**config.mk**
```make
export PLATFORM = ihp-sg13g2
export DESIGN_NAME = uart_tx_arbiter
export DESIGN_NICKNAME = d
export VERILOG_FILES = /design/src/rtl/uart_pkg.sv /design/src/rtl/uart_tx_arbiter_rr_arb2.sv /design/src/rtl/uart_tx_arbiter.sv
export SDC_FILE = /design/constraint.sdc
export NUM_CORES = 1
export LEC_CHECK = 0
export ABC_AREA = 1
export CORE_MARGIN = 24
export CORE_UTILIZATION = 55
export DETAILED_ROUTE_END_ITERATION = 8
export DONT_BUFFER_PORTS = 1
export PLACE_DENSITY = 0.72
export SLEW_MARGIN = 10
export SYNTH_ARGS = -nofsm -noshare
export SYNTH_HDL_FRONTEND = slang
export SYNTH_SLANG_ARGS = --single-unit
export TNS_END_PERCENT = 5
```
**constraint.sdc**
```tcl
create_clock -name clock -period 2.5 [get_ports clock]
set_input_delay 0.125 -clock clock [delete_from_list [all_inputs] [get_ports clock]]
set_output_delay 0.125 -clock clock [all_outputs]
set_load 0.02 [all_outputs]
```
**src/rtl/uart_pkg.sv**
```systemverilog
// -----------------------------------------------------------------------------
// uart_pkg
// Shared definitions for the UART transmit arbiter slice.
//   - state encodings for the arbiter FSM (IDLE / SEND / WAIT_ACCEPT)
//   - default terminator byte appended after each record
//   - largest record size the arbiter is meant to carry
//   - helper to size the per-record byte counter
// -----------------------------------------------------------------------------
package uart_pkg;

  // Raw state encodings, kept as plain constants so other blocks (debug
  // taps, status registers) can decode the arbiter state without the enum.
  localparam logic [1:0] IDLE        = 2'd0;
  localparam logic [1:0] SEND        = 2'd1;
  localparam logic [1:0] WAIT_ACCEPT = 2'd2;

  typedef enum logic [1:0] {
    ST_IDLE        = IDLE,
    ST_SEND        = SEND,
    ST_WAIT_ACCEPT = WAIT_ACCEPT
  } arb_state_t;

  // Newline: lets a terminal or line-oriented host split records.
  localparam logic [7:0] TERM_BYTE_DEF = 8'h0A;

  // Records are 1..REC_BYTES_MAX bytes long.
  localparam int REC_BYTES_MAX = 8;

  // Byte counter must be able to hold REC_BYTES itself (count after the
  // final data byte), hence the +1.
  function automatic int cnt_width(input int rec_bytes);
    return (rec_bytes < 1) ? 1 : $clog2(rec_bytes + 1);
  endfunction

endpackage

```
**src/rtl/uart_tx_arbiter_rr_arb2.sv**
```systemverilog
// -----------------------------------------------------------------------------
// rr_arb2
// Combinational two-input round-robin pick.
//   i_valid0, i_valid1 : request lines from source 0 / source 1
//   i_last_grant       : index of the source granted most recently
//   o_grant_valid      : at least one source is requesting
//   o_grant_idx        : index of the source to grant (meaningful only
//                        when o_grant_valid is high)
// When both sources request, the one that was NOT granted last wins.
// -----------------------------------------------------------------------------
module rr_arb2 (
  input  logic i_valid0,
  input  logic i_valid1,
  input  logic i_last_grant,
  output logic o_grant_valid,
  output logic o_grant_idx
);

  logic w_both;

  assign w_both        = i_valid0 & i_valid1;
  assign o_grant_valid = i_valid0 | i_valid1;
  // Single requester: its own index (i_valid1 alone -> 1, i_valid0 alone -> 0).
  assign o_grant_idx   = w_both ? ~i_last_grant : i_valid1;

endmodule

```
**src/rtl/uart_tx_arbiter.sv**
```systemverilog
// -----------------------------------------------------------------------------
// uart_tx_arbiter
// Shares one uart_tx serializer between two record sources. Records are
// granted round-robin, latched whole, and sent MSB byte first through the
// uart_tx ready / read_clock_enable handshake, optionally followed by a
// terminator byte.
//
// Parameters
//   REC_BYTES : bytes per record (1..REC_BYTES_MAX)
//   ADD_TERM  : 1 = append TERM_BYTE after each record
//   TERM_BYTE : terminator value
//
// Ports
//   clock, reset         : system clock, synchronous active-high reset
//   req0_data/valid/ack  : source 0 record, request, one-cycle latch ack
//   req1_data/valid/ack  : source 1 record, request, one-cycle latch ack
//   tx_data, tx_write    : byte and one-cycle strobe towards uart_tx
//   tx_ready             : uart_tx idle; its fall confirms a byte was taken
//   busy                 : record latched and not yet fully accepted
//   owner                : source of the current or last record
// -----------------------------------------------------------------------------
module uart_tx_arbiter
  import uart_pkg::*;
#(
  parameter int         REC_BYTES = 4,
  parameter bit         ADD_TERM  = 1'b1,
  parameter logic [7:0] TERM_BYTE = TERM_BYTE_DEF
) (
  input  logic                   clock,
  input  logic                   reset,
  input  logic [8*REC_BYTES-1:0] req0_data,
  input  logic                   req0_valid,
  output logic                   req0_ack,
  input  logic [8*REC_BYTES-1:0] req1_data,
  input  logic                   req1_valid,
  output logic                   req1_ack,
  output logic [7:0]             tx_data,
  output logic                   tx_write,
  input  logic                   tx_ready,
  output logic                   busy,
  output logic                   owner
);

  localparam int REC_W = 8 * REC_BYTES;
  localparam int CNT_W = cnt_width(REC_BYTES);

  arb_state_t         r_state;
  logic [REC_W-1:0]   r_shift;
  logic [CNT_W-1:0]   r_byte_cnt;
  logic               r_term;
  logic               r_last_grant;
  logic               r_owner;
  logic               r_busy;
  logic               r_ack0;
  logic               r_ack1;
  logic [7:0]         r_tx_data;
  logic               r_tx_write;

  logic               w_grant_valid;
  logic               w_grant_idx;
  logic [7:0]         w_cur_byte;
  logic [CNT_W-1:0]   w_cnt_inc;
  logic               w_more_data;

  rr_arb2 u_rr_arb2 (
    .i_valid0      (req0_valid),
    .i_valid1      (req1_valid),
    .i_last_grant  (r_last_grant),
    .o_grant_valid (w_grant_valid),
    .o_grant_idx   (w_grant_idx)
  );

  // During the terminator phase the shift register is exhausted, so the
  // byte source switches to the constant.
  assign w_cur_byte = r_term ? TERM_BYTE : r_shift[REC_W-1 -: 8];

  // Counter only advances on data bytes and never exceeds REC_BYTES, so the
  // increment always fits in CNT_W bits.
  assign w_cnt_inc   = r_byte_cnt + 1'b1;
  assign w_more_data = (w_cnt_inc < CNT_W'(REC_BYTES));

  always_ff @(posedge clock) begin
    if (reset) begin
      r_state      <= ST_IDLE;
      r_shift      <= '0;
      r_byte_cnt   <= '0;
      r_term       <= 1'b0;
      r_last_grant <= 1'b1;  // source 0 wins the first tie
      r_owner      <= 1'b0;
      r_busy       <= 1'b0;
      r_ack0       <= 1'b0;
      r_ack1       <= 1'b0;
      r_tx_data    <= 8'h00;
      r_tx_write   <= 1'b0;
    end else begin
      // Pulses: high for a single cycle unless re-armed below.
      r_ack0     <= 1'b0;
      r_ack1     <= 1'b0;
      r_tx_write <= 1'b0;

      case (r_state)
        ST_IDLE: begin
          if (w_grant_valid) begin
            r_shift      <= w_grant_idx ? req1_data : req0_data;
            r_byte_cnt   <= '0;
            r_term       <= 1'b0;
            r_last_grant <= w_grant_idx;
            r_owner      <= w_grant_idx;
            r_busy       <= 1'b1;
            r_ack0       <= ~w_grant_idx;
            r_ack1       <= w_grant_idx;
            r_state      <= ST_SEND;
          end
        end

        ST_SEND: begin
          if (tx_ready) begin
            r_tx_data  <= w_cur_byte;
            r_tx_write <= 1'b1;
            r_state    <= ST_WAIT_ACCEPT;
          end
        end

        ST_WAIT_ACCEPT: begin
          // uart_tx drops ready once it has taken the byte; a ready that
          // stays high keeps us here with no second strobe.
          if (!tx_ready) begin
            if (r_term) begin
              r_term  <= 1'b0;
              r_busy  <= 1'b0;
              r_state <= ST_IDLE;
            end else begin
              r_shift    <= r_shift << 8;
              r_byte_cnt <= w_cnt_inc;
              if (w_more_data) begin
                r_state <= ST_SEND;
              end else if (ADD_TERM) begin
                r_term  <= 1'b1;
                r_state <= ST_SEND;
              end else begin
                r_busy  <= 1'b0;
                r_state <= ST_IDLE;
              end
            end
          end
        end

        default: begin
          r_state <= ST_IDLE;
        end
      endcase
    end
  end

  assign req0_ack = r_ack0;
  assign req1_ack = r_ack1;
  assign tx_data  = r_tx_data;
  assign tx_write = r_tx_write;
  assign busy     = r_busy;
  assign owner    = r_owner;

endmodule

```
==> metrics.csv, run 1 <==
stage,metric,value,unit
outcome,status,finished clean,
worst_setup_path,critical path type,reg -> reg,
worst_setup_path,Crit Path Max Fanout,8,
floorplanning,Tapcells,0,
synthesis,sequential area share after synthesis,38.5,%
worst_setup_path,crit path cell chain,inv_4 > nand3_1 > nand3_1 > buf_2 > buf_1 > nand2_2 > nand2_2 > nor2_2,
pwr,sw power,0.443,mW
clock_network,CTS max path bufs,2,
floorplanning,die width,158,um
synthesis,syn avg cell area,13.3,sq um
synthesis,ranking of synthesized cells by area,"dfrbpq_1, nand2_2, nand2_1, nand3_1, nor2_1",
timing,max-fanout violation count,0,
synthesis,#FFs+latches synth,52,
drt,via count,2826,
global_routing,first-pass GRT wire length,18300,um
synthesis,mux cell area share after synthesis,0,%
timing,Final WS setup,1.01,ns
global_routing,Tot GR Track Use,6.58,%
synthesis,Yosys Warn Count,1,
drt,Routed Wire Length,11700,um
cells_and_area,ant diodes,0,
global_routing,total gr overflow,0,
pwr,sw frac,22.7,%
drt,Pre-Repair DR Iteration Count,4,
worst_setup_path,crit path launch type,flip-flop,
placed_design,placed inst area,0.00671,sq mm
clock_network,Post-CTS Setup Bufs,0,
drt,WL/cell,20.8,um
synthesis,Syn Std Cell Area,0.00662,sq mm
clock_network,number of CTS-inserted buffers,9,
synthesis,main combinational cell family by area after synthesis,simple AND/OR/NAND/NOR gates,
synthesis,post-synthesis xor/xnor area fraction,0.219,%
placed_design,pre-CTS worst setup slack,1.03,ns
synthesis,Simple-Gate Fraction of Synth Area,45.6,%
worst_setup_path,crit-path leading delay family,simple AND/OR/NAND/NOR gates,
clock_network,htree depth,3,
drt,number of DRC markers in iteration 0,124,
timing,Fmax,672,MHz
synthesis,Post-synth top cells,"nand2_1, nand2_2, nor2_1",
worst_setup_path,cell at the slowest stage of the critical path,nand3_1,
floorplanning,Initial Util,57.2,%
floorplanning,I/O pin cnt,82,
timing,actual slew at the worst max-slew pin,0.397,ns
global_routing,number of global-route vias before repair,2985,
synthesis,compound-cell area share of the yosys netlist,3.07,%
drt,DRT antenna net count,0,
clock_network,Clock Root Buffer,buf_4,
timing,max-slew violations,0,
drt,via/cell ratio,5.01,
pwr,clock network power share,16.3,%
floorplanning,Die Ht,158,um
worst_setup_path,CP arrival,1.61,ns
clock_network,"CTS clk-pin slew, worst paths",0.05,ns
drt,Metal2 WL,6300,um
pwr,Lkg Pwr,313,nW
cells_and_area,share of cells above drive strength 1,21.6,%
global_routing,antenna violations before repair,0,
pwr,Reg power frac,65.6,%
timing,Tcrit/Tclk final,59.6,%
clock_network,Clock Sinks,52,
drt,WL Metal4,106,um
timing,Final Hold Viols,0,
timing,worst hold slack,0.0117,ns
synthesis,dominant synthesized flop cell,dfrbpq_1,
timing,RSZ-0062 raised after global routing,no,
timing,Worst Skew,0.00715,ns
clock_network,latest clock arrival within the worst-skew pair,0.24,ns
synthesis,Netlist cell types,26,
floorplanning,core area,0.0116,sq mm
drt,Metal3 WL,5300,um
synthesis,Mapped Cells,497,
placed_design,detailed placement HPWL,9530,um
timing,Tmin final,1.49,ns
cells_and_area,Area Growth Syn to Fin,4.08,%
clock_network,CTS tree,done,
floorplanning,row cnt,28,
placed_design,IO Port Bufs,0,
worst_setup_path,Crit path required time,2.62,ns
pwr,P per Cell Area,283,mW/mm^2
timing,Final Setup Violations,0,
cells_and_area,utilization after layout,59.5,%
worst_setup_path,crit end category,flip-flop,
synthesis,cell taking the most area after synthesis,dfrbpq_1,
pwr,Pint,1.51,mW
drt,Top Metal Used,Metal4,
worst_setup_path,CP peak stage delay,0.37,ns
worst_hold_path,HP Class,in -> reg,
global_routing,largest net degree at the start of global routing,35,
drt,DRC viols,0,
synthesis,post-synth top area share,38.5,%
timing,Setup Total Neg Slack,0,ns
timing,Slew headroom,84.2,%
floorplanning,die area,0.0249,sq mm
cells_and_area,layout net count,631,
cells_and_area,finished layout cell area,0.00689,sq mm
worst_setup_path,Buf/Inv on CP,3,
pwr,Peak VDD IR,3.14,mV
run,Max-Cap Viols,0,
placed_design,routability congestion estimate,0.540,
synthesis,"count leader, synth",nand2_1,
pwr,Logic pwr share,18.1,%
[logic make-up (layout without fill, tap and decap cells)]
kind of cell	after synthesis	count (layout)
simple gates	338	338
buf+inv	88	104
flops	52	52
compound gates	17	17
other cells	1	52
xor+xnor	1	1
[area by class of cell]
cell class              count  area (sq um)
fillers                   698          4690
multi-input cells         356          3240
flip-flops and latches     52          2550
tie cells                  52           377
inverters                  59           330
repair buffers             32           247
clock buffers               9           131
clock inverters             4          21.8
[registers in the layout (all words and copies together), names as in the netlist]
name / flops
r_shift: 32
tx_data: 8
r_byte_cnt: 3
r_state: 2
busy: 1
owner: 1
r_last_grant: 1
r_term: 1
req0_ack: 1
req1_ack: 1
tx_write: 1
[routing by layer]
layer	vias up	track usage, %
Metal1	1615	-
Metal5	-	0
Metal3	26	10.5
Metal2	1185	16.5
Metal4	0	0
[power groups by stage]
stage	clock network, mW	logic, mW	registers, mW
4_1_cts	0.330	0.356	1.28
6_report	0.318	0.354	1.28
3_3_place_gp	0	0.338	1.29
5_1_grt	0.357	0.404	1.28
2_1_floorplan	0	0.362	1.28
3_5_place_dp	0	0.349	1.29
[layout by cell type, fill, tap and decap left out]
master / count
inv_4: 1
buf_2: 3
inv_1: 60
nand2_1: 82
xnor2_1: 1
a21oi_2: 9
nor3_1: 3
nand2b_1: 33
tiehi: 52
nand3_1: 50
inv_2: 2
nor2_1: 60
nand2_2: 72
nor2b_1: 2
dfrbpq_1: 52
nor2b_2: 1
and2_1: 1
nand4_1: 1
dlygate4sd3_1: 1
buf_4: 9
a21oi_1: 6
o21ai_1: 2
buf_1: 28
nand3b_1: 8
nor2_2: 25
[stage by stage]
stage | cells | power (mW)
after floorplan | 548 | 1.64
after global placement | 548 | 1.63
after detailed placement | 548 | 1.64
after CTS | 562 | 1.96
after global routing | 564 | 2.05
final | 564 | 1.95
[worst paths after layout]
check	to	start	depth (start not counted)	slack [ns]
setup reg to reg	r_shift[20]	r_state[0]	8	1.01
hold / removal	busy	reset	3	0.01
setup / recovery	r_shift[20]	r_state[0]	8	1.01
hold reg to reg	tx_data[2]	r_shift[26]	2	0.30
[tightest hold or removal path, delay by kind of cell]
family        cells  cell delay (ns)
simple gates      3             0.09
[timing repair]
action	in CTS	in global routing
resized for setup	0	0
hold buffers	1	0
endpoints found under the hold margin	15	0
Power figures use the tool's default switching activity.
==> run 2, diff against run 1 <==
- PLACE_DENSITY: 0.72 -> 0.75
- clock period: 2.5 -> 1.26 ns (I/O delays scaled with it)
==> metrics.csv, run 2 (synthesis gave the netlist of run 1 again) <==
stage,metric,value,unit,change
cells_and_area,Area Growth Syn to Fin,6.66,%,was 4.08%
timing,Final Hold Viols,0,,unchanged
cells_and_area,most frequent cells in the layout,"nand2_1, nand2_2, inv_1, nor2_1",,unchanged
worst_setup_path,CP peak stage delay,0.42,ns,was 0.37 ns
pwr,Pwr Total,3.92,mW,was 1.95 mW
worst_setup_path,cell at the slowest stage of the critical path,dlygate4sd3_1,,was nand3_1
floorplanning,I/O pin cnt,82,,unchanged
drt,DRT antenna net count,0,,unchanged
outcome,status,finished clean,,unchanged
drt,WL/cell,21.1,um,was 20.8 um
pwr,Peak VDD IR,13.8,mV,was 3.14 mV
floorplanning,row cnt,28,,unchanged
cells_and_area,"leading cell type in the layout, fill and taps excluded",nand2_1,,unchanged
cells_and_area,Final Non-Filler Cells,577,,was 564
cells_and_area,Multi-input gate area,0.00324,sq mm,unchanged
floorplanning,core area,0.0116,sq mm,unchanged
worst_setup_path,crit path launch type,input port,,was flip-flop
global_routing,most used routing layer,Metal2,,unchanged
drt,Pre-Repair DR Iteration Count,4,,unchanged
global_routing,number of global-route vias before repair,3001,,"was 2,985"
placed_design,Inst Count DP,558,,was 548
pwr,Lkg Pwr,308,nW,was 313 nW
placed_design,detailed placement HPWL,9960,um,was 9530 um
timing,Worst Skew,0.00458,ns,was 0.00715 ns
clock_network,CTS max path bufs,2,,unchanged
timing,max-slew violations,0,,unchanged
pwr,P per Cell Area,555,mW/mm^2,was 283 mW/mm^2
timing,Tmin final,1.16,ns,
global_routing,total gr overflow,0,,unchanged
global_routing,largest net degree at the start of global routing,35,,unchanged
drt,number of DRC markers in iteration 0,93,,was 124
floorplanning,Die Ht,158,um,unchanged
clock_network,latest clock arrival within the worst-skew pair,0.24,ns,about the same
clock_network,Clock Sinks,52,,unchanged
timing,RSZ-0062 raised after global routing,no,,unchanged
worst_hold_path,HP Class,in -> reg,,unchanged
worst_setup_path,most frequent CP cell,buf_2,,
global_routing,grt Metal3 use,10.7,%,was 10.5%
clock_network,CTS tree,done,,unchanged
placed_design,routability congestion estimate,0.566,,was 0.540
worst_setup_path,crit end category,flip-flop,,unchanged
timing,max-fanout violation count,0,,unchanged
timing,Slew headroom,93.0,%,was 84.2%
worst_setup_path,critical path type,in -> reg,,was reg -> reg
worst_setup_path,CP arrival,1.28,ns,was 1.61 ns
placed_design,placed inst area,0.00683,sq mm,was 0.00671 sq mm
floorplanning,Tapcells,0,,unchanged
global_routing,Tot GR Track Use,6.71,%,was 6.58%
cells_and_area,FILL cells,660,,was 698
floorplanning,Initial Util,57.2,%,unchanged
floorplanning,die area,0.0249,sq mm,unchanged
cells_and_area,max reg flops,32,,unchanged
worst_setup_path,crit path cell chain,dlygate4sd3_1 > buf_2 > buf_2 > inv_2 > buf_1 > nand3_1 > nand2_1,,was inv_4 > nand3_1 > nand3_1 > buf_2 > buf_1 > nand2_2 > nand2_2 > nor2_2
global_routing,Metal2 GRT Util,16.8,%,was 16.5%
cells_and_area,utilization after layout,61.0,%,was 59.5%
drt,via count,2943,,"was 2,826"
global_routing,Metal4 Resource Use GR,0,%,unchanged
timing,Setup Total Neg Slack,0,ns,unchanged
cells_and_area,FF/Latch Area,0.00255,sq mm,unchanged
drt,via/cell ratio,5.10,,was 5.01
clock_network,htree depth,3,,unchanged
cells_and_area,ant diodes,0,,unchanged
drt,Routed Wire Length,12200,um,"was 11,700 um"
global_routing,antenna violations before repair,0,,unchanged
cells_and_area,layout net count,644,,was 631
cells_and_area,Largest Register,r_shift,,unchanged
worst_setup_path,Crit path required time,1.38,ns,was 2.62 ns
timing,Fmax,863,MHz,
global_routing,first-pass GRT wire length,18700,um,"was 18,300 um"
drt,DRC viols,0,,unchanged
timing,Tcrit/Tclk final,92.0,%,
clock_network,number of CTS-inserted buffers,9,,unchanged
timing,Final Setup Violations,0,,unchanged
cells_and_area,share of cells above drive strength 1,23.4,%,was 21.6%
clock_network,Clock Root Buffer,buf_4,,unchanged
placed_design,IO Port Bufs,0,,unchanged
worst_setup_path,Crit Path Max Fanout,8,,unchanged
cells_and_area,finished layout cell area,0.00706,sq mm,was 0.00689 sq mm
floorplanning,die width,158,um,unchanged
timing,actual slew at the worst max-slew pin,0.174,ns,was 0.397 ns
run,Max-Cap Viols,0,,unchanged
clock_network,"CTS clk-pin slew, worst paths",0.05,ns,about the same
==> run 2: layer usage <==
layer   routed length [um]  part of all wire, %
Metal2                6460                   53
Metal3                5420                   45
Metal4                 289                  2.4
Metal5                   0                    0
==> run 2: area by class of cell <==
| class | instances | share of cell area, % |
|---|---|---|
| Clock inverter | 4 | 0.308 |
| Clock buffer | 9 | 1.85 |
| Sequential cell | 52 | 36.1 |
| Multi-Input combinational cell | 356 | 45.8 |
| Inverter | 59 | 4.68 |
| Timing Repair Buffer | 45 | 5.91 |
| Tie cell | 52 | 5.34 |
==> run 2: worst paths after layout <==
kind,startpoint,to,slack [ns],cells past startpoint
worst max register to register,r_state[0],r_shift[2],0.10,7
worst min register to register,r_shift[30],tx_data[6],0.30,2
worst max-delay path,reset,tx_data[2],0.10,7
worst min-delay path,req0_data[6],r_shift[6],0.02,3
==> run 2: metrics by stage <==
step / setup slack, ns / hold WS, ns
4_1_cts: 0.0501 / 0.00701
5_1_grt: 0.00607 / 0.000424
3_5_place_dp: 0.0729 / 0.131
3_3_place_gp: 0.148 / 0.128
6_report: 0.101 / 0.0179
2_1_floorplan: 0.347 / 0.207
==> run 2: critical path, delay by kind of cell <==
kind | cells | cell delay [ns]
buf+inv | 5 | 1.04
simple gates | 2 | 0.17
==> run 2: power breakdown <==
| part | total [mW] | internal (mW) | switching, mW |
|---|---|---|---|
| logic | 0.750 | 0.296 | 0.454 |
| registers | 2.53 | 2.45 | 0.0847 |
| clock network | 0.639 | 0.273 | 0.365 |
==> run 2: what timing repair did <==
action	4_1_cts	5_1_grt
hold buffers	2	1
gates resized for setup	0	7
endpoints found under the hold margin	18	1
setup buffers	0	1
endpoints found under the setup margin	0	45
==> run 3, diff against run 2 <==
- PLACE_DENSITY: 0.75 -> 0.77
- clock period: 1.26 -> 0.9 ns (I/O delays scaled with it)
==> metrics.csv, run 3 (synthesis gave the netlist of run 1 again) <==
stage,metric,value,unit,change
pwr,sw frac,23.6,%,was 23.1%
cells_and_area,Largest Register,r_shift,,unchanged
cells_and_area,FF/Latch Area,0.00255,sq mm,about the same
pwr,Pint,4.46,mW,was 3.02 mW
timing,max-slew violations,0,,unchanged
drt,via count,3037,,"was 2,943"
global_routing,first-pass GRT wire length,20200,um,"was 18,700 um"
placed_design,IO Port Bufs,0,,unchanged
floorplanning,I/O pin cnt,82,,unchanged
worst_setup_path,crit-path leading delay family,simple AND/OR/NAND/NOR gates,,was buffers and inverters
pwr,clock network power share,15.6,%,was 16.3%
timing,Slew headroom,89.8,%,was 93.0%
global_routing,Tot GR Track Use,7.29,%,was 6.71%
worst_setup_path,most frequent CP cell,nor2_2,,was buf_2
placed_design,routability congestion estimate,0.550,,was 0.566
floorplanning,Tapcells,0,,unchanged
timing,Final Hold Viols,22,,was 0
clock_network,CTS max path bufs,2,,unchanged
worst_setup_path,Crit path required time,1.03,ns,was 1.38 ns
drt,via/cell ratio,5.05,,was 5.10
worst_setup_path,Critical R2R Launch,r_state[0],,unchanged
clock_network,"CTS clk-pin slew, worst paths",0.05,ns,about the same
cells_and_area,Multi-input gate area,0.00339,sq mm,was 0.00324 sq mm
clock_network,Clock Root Buffer,buf_4,,unchanged
floorplanning,die width,158,um,unchanged
clock_network,Clock Sinks,52,,unchanged
pwr,P per Cell Area,758,mW/mm^2,was 555 mW/mm^2
drt,number of DRC markers in iteration 0,137,,was 93
clock_network,latest clock arrival within the worst-skew pair,0.24,ns,about the same
worst_setup_path,crit path launch type,flip-flop,,was input port
worst_setup_path,Buf/Inv on CP,3,,was 5
worst_setup_path,crit end category,flip-flop,,unchanged
placed_design,Inst Count DP,575,,was 558
timing,worst hold slack,-0.146,ns,was 0.0179 ns
worst_setup_path,CP peak stage delay,0.24,ns,was 0.42 ns
worst_setup_path,slack of the worst reg-to-reg path,-0.08,ns,was 0.10 ns
drt,WL/cell,21.5,um,was 21.1 um
timing,Worst Skew,0.00428,ns,was 0.00458 ns
cells_and_area,layout net count,668,,was 644
cells_and_area,share of cells above drive strength 1,31.9,%,was 23.4%
cells_and_area,"leading cell type in the layout, fill and taps excluded",nand2_2,,was nand2_1
worst_setup_path,CP arrival,1.11,ns,was 1.28 ns
worst_setup_path,crit path cell chain,inv_4 > nand3_1 > nand2_2 > nor2b_2 > buf_2 > buf_8 > nand2_1 > nor2_2 > nor2_2,,was dlygate4sd3_1 > buf_2 > buf_2 > inv_2 > buf_1 > nand3_1 > nand2_1
outcome,status,"complete, but fails checks",,was finished clean
global_routing,largest net degree at the start of global routing,35,,unchanged
cells_and_area,Final Non-Filler Cells,601,,was 577
global_routing,total gr overflow,0,,unchanged
clock_network,htree depth,3,,unchanged
pwr,sw power,1.38,mW,was 0.904 mW
cells_and_area,FILL cells,605,,was 660
run,Max-Cap Viols,0,,unchanged
worst_setup_path,cell at the slowest stage of the critical path,dfrbpq_2,,was dlygate4sd3_1
timing,Fmax,1020,MHz,
floorplanning,Initial Util,57.2,%,unchanged
outcome,failing checks,"hold timing, setup timing",,
drt,Pre-Repair DR Iteration Count,4,,unchanged
floorplanning,die area,0.0249,sq mm,unchanged
pwr,Lkg Pwr,287,nW,was 308 nW
drt,DRT antenna net count,0,,unchanged
worst_hold_path,Hold Crit Start,reset,,was req0_data[6]
timing,Tmin final,0.982,ns,
drt,Routed Wire Length,12900,um,"was 12,200 um"
cells_and_area,max reg flops,32,,unchanged
cells_and_area,most frequent cells in the layout,"nand2_2, nand2_1, inv_1",,"was nand2_1, nand2_2, inv_1, nor2_1"
placed_design,detailed placement HPWL,10400,um,was 9960 um
cells_and_area,Area Growth Syn to Fin,16.3,%,was 6.66%
drt,DRC viols,0,,unchanged
floorplanning,core area,0.0116,sq mm,unchanged
worst_hold_path,HP Class,in -> reg,,unchanged
pwr,Reg power frac,60.7,%,was 64.6%
clock_network,number of CTS-inserted buffers,9,,unchanged
pwr,Peak VDD IR,13.6,mV,was 13.8 mV
global_routing,antenna violations before repair,0,,unchanged
timing,Tcrit/Tclk final,109,%,
timing,actual slew at the worst max-slew pin,0.256,ns,was 0.174 ns
pwr,Logic pwr share,23.7,%,was 19.1%
timing,Final Setup Violations,43,,was 0
timing,max-fanout violation count,0,,unchanged
cells_and_area,ant diodes,0,,unchanged
clock_network,CTS tree,done,,unchanged
timing,RSZ-0062 raised after global routing,yes,,was no
clock_network,cts hold-fix bufs,1,,was 2
floorplanning,Die Ht,158,um,unchanged
global_routing,number of global-route vias before repair,3160,,"was 3,001"
worst_setup_path,Crit Path Max Fanout,8,,unchanged
floorplanning,row cnt,28,,unchanged
timing,Final WS setup,-0.0824,ns,was 0.101 ns
placed_design,pre-CTS worst setup slack,-0.169,ns,was 0.0729 ns
worst_setup_path,critical path type,reg -> reg,,was in -> reg
worst_setup_path,CP startpoint,r_state[0],,was reset
run 3: cell types whose count changed in the layout (fill, tap and decap cells not counted), moves of 11 or more:
| cell | delta |
|---|---|
| buf_1 | +13 |
| buf_8 | +11 |
| nand2_1 | -13 |
| nand2_2 | +13 |
| nor2_1 | -25 |
| nor2_2 | +25 |
run 3: layout make-up:
class | count | area share, %
multi-input combinational | 356 | 44.1
sequential | 52 | 33.1
timing repair buffer | 69 | 11.6
tie | 52 | 4.90
inverter | 59 | 4.36
clock buffer | 9 | 1.70
clock inverter | 4 | 0.283
run 3: timing repair:
item                                    CTS  global route
setup buffers                            10             3
gates resized for setup                  31            22
endpoints found under the hold margin    25            20
gates cloned                              0             0
endpoints found under the setup margin   43            48
pin swaps                                26             9
run 3: final timing paths:
check,to,depth (start not counted)
worst min-delay path,r_shift[2],1
worst min register to register,r_shift[2],2
worst max register to register,r_shift[31],9
worst max-delay path,r_shift[31],9
run 3: routing by layer:
layer	global-route usage, %	share of wire [%]	routed length [um]	vias to the layer above
Metal1	-	-	-	1695
Metal3	11.1	42	5450	62
Metal4	0	2.7	350	0
Metal2	19.0	55	7150	1280
Metal5	0	0	0	-
run 3: metrics by stage:
stage / TNS, ns / power [mW] / instance area, sq um / hold slack, ns / util, %
finish: -2.44 / 5.84 / 7700 / -0.146 / 66.5
global route: -5.70 / 6.11 / 7700 / -0.161 / 66.5
CTS: -2.53 / 5.81 / 7590 / -0.153 / 65.5
detailed placement: -3.46 / 4.81 / 7200 / 0.110 / 62.1
global placement: -1.60 / 4.76 / 7200 / 0.112 / 62.1
floorplan: 0 / 4.56 / 6990 / 0.189 / -
run 3: power groups by stage:
stage / sequential (mW) / combinational [mW] / clock (mW)
floorplan: 3.56 / 1.00 / 0
global placement: 3.58 / 1.18 / 0
detailed placement: 3.59 / 1.22 / 0
CTS: 3.55 / 1.32 / 0.942
global route: 3.56 / 1.52 / 1.02
finish: 3.55 / 1.38 / 0.909
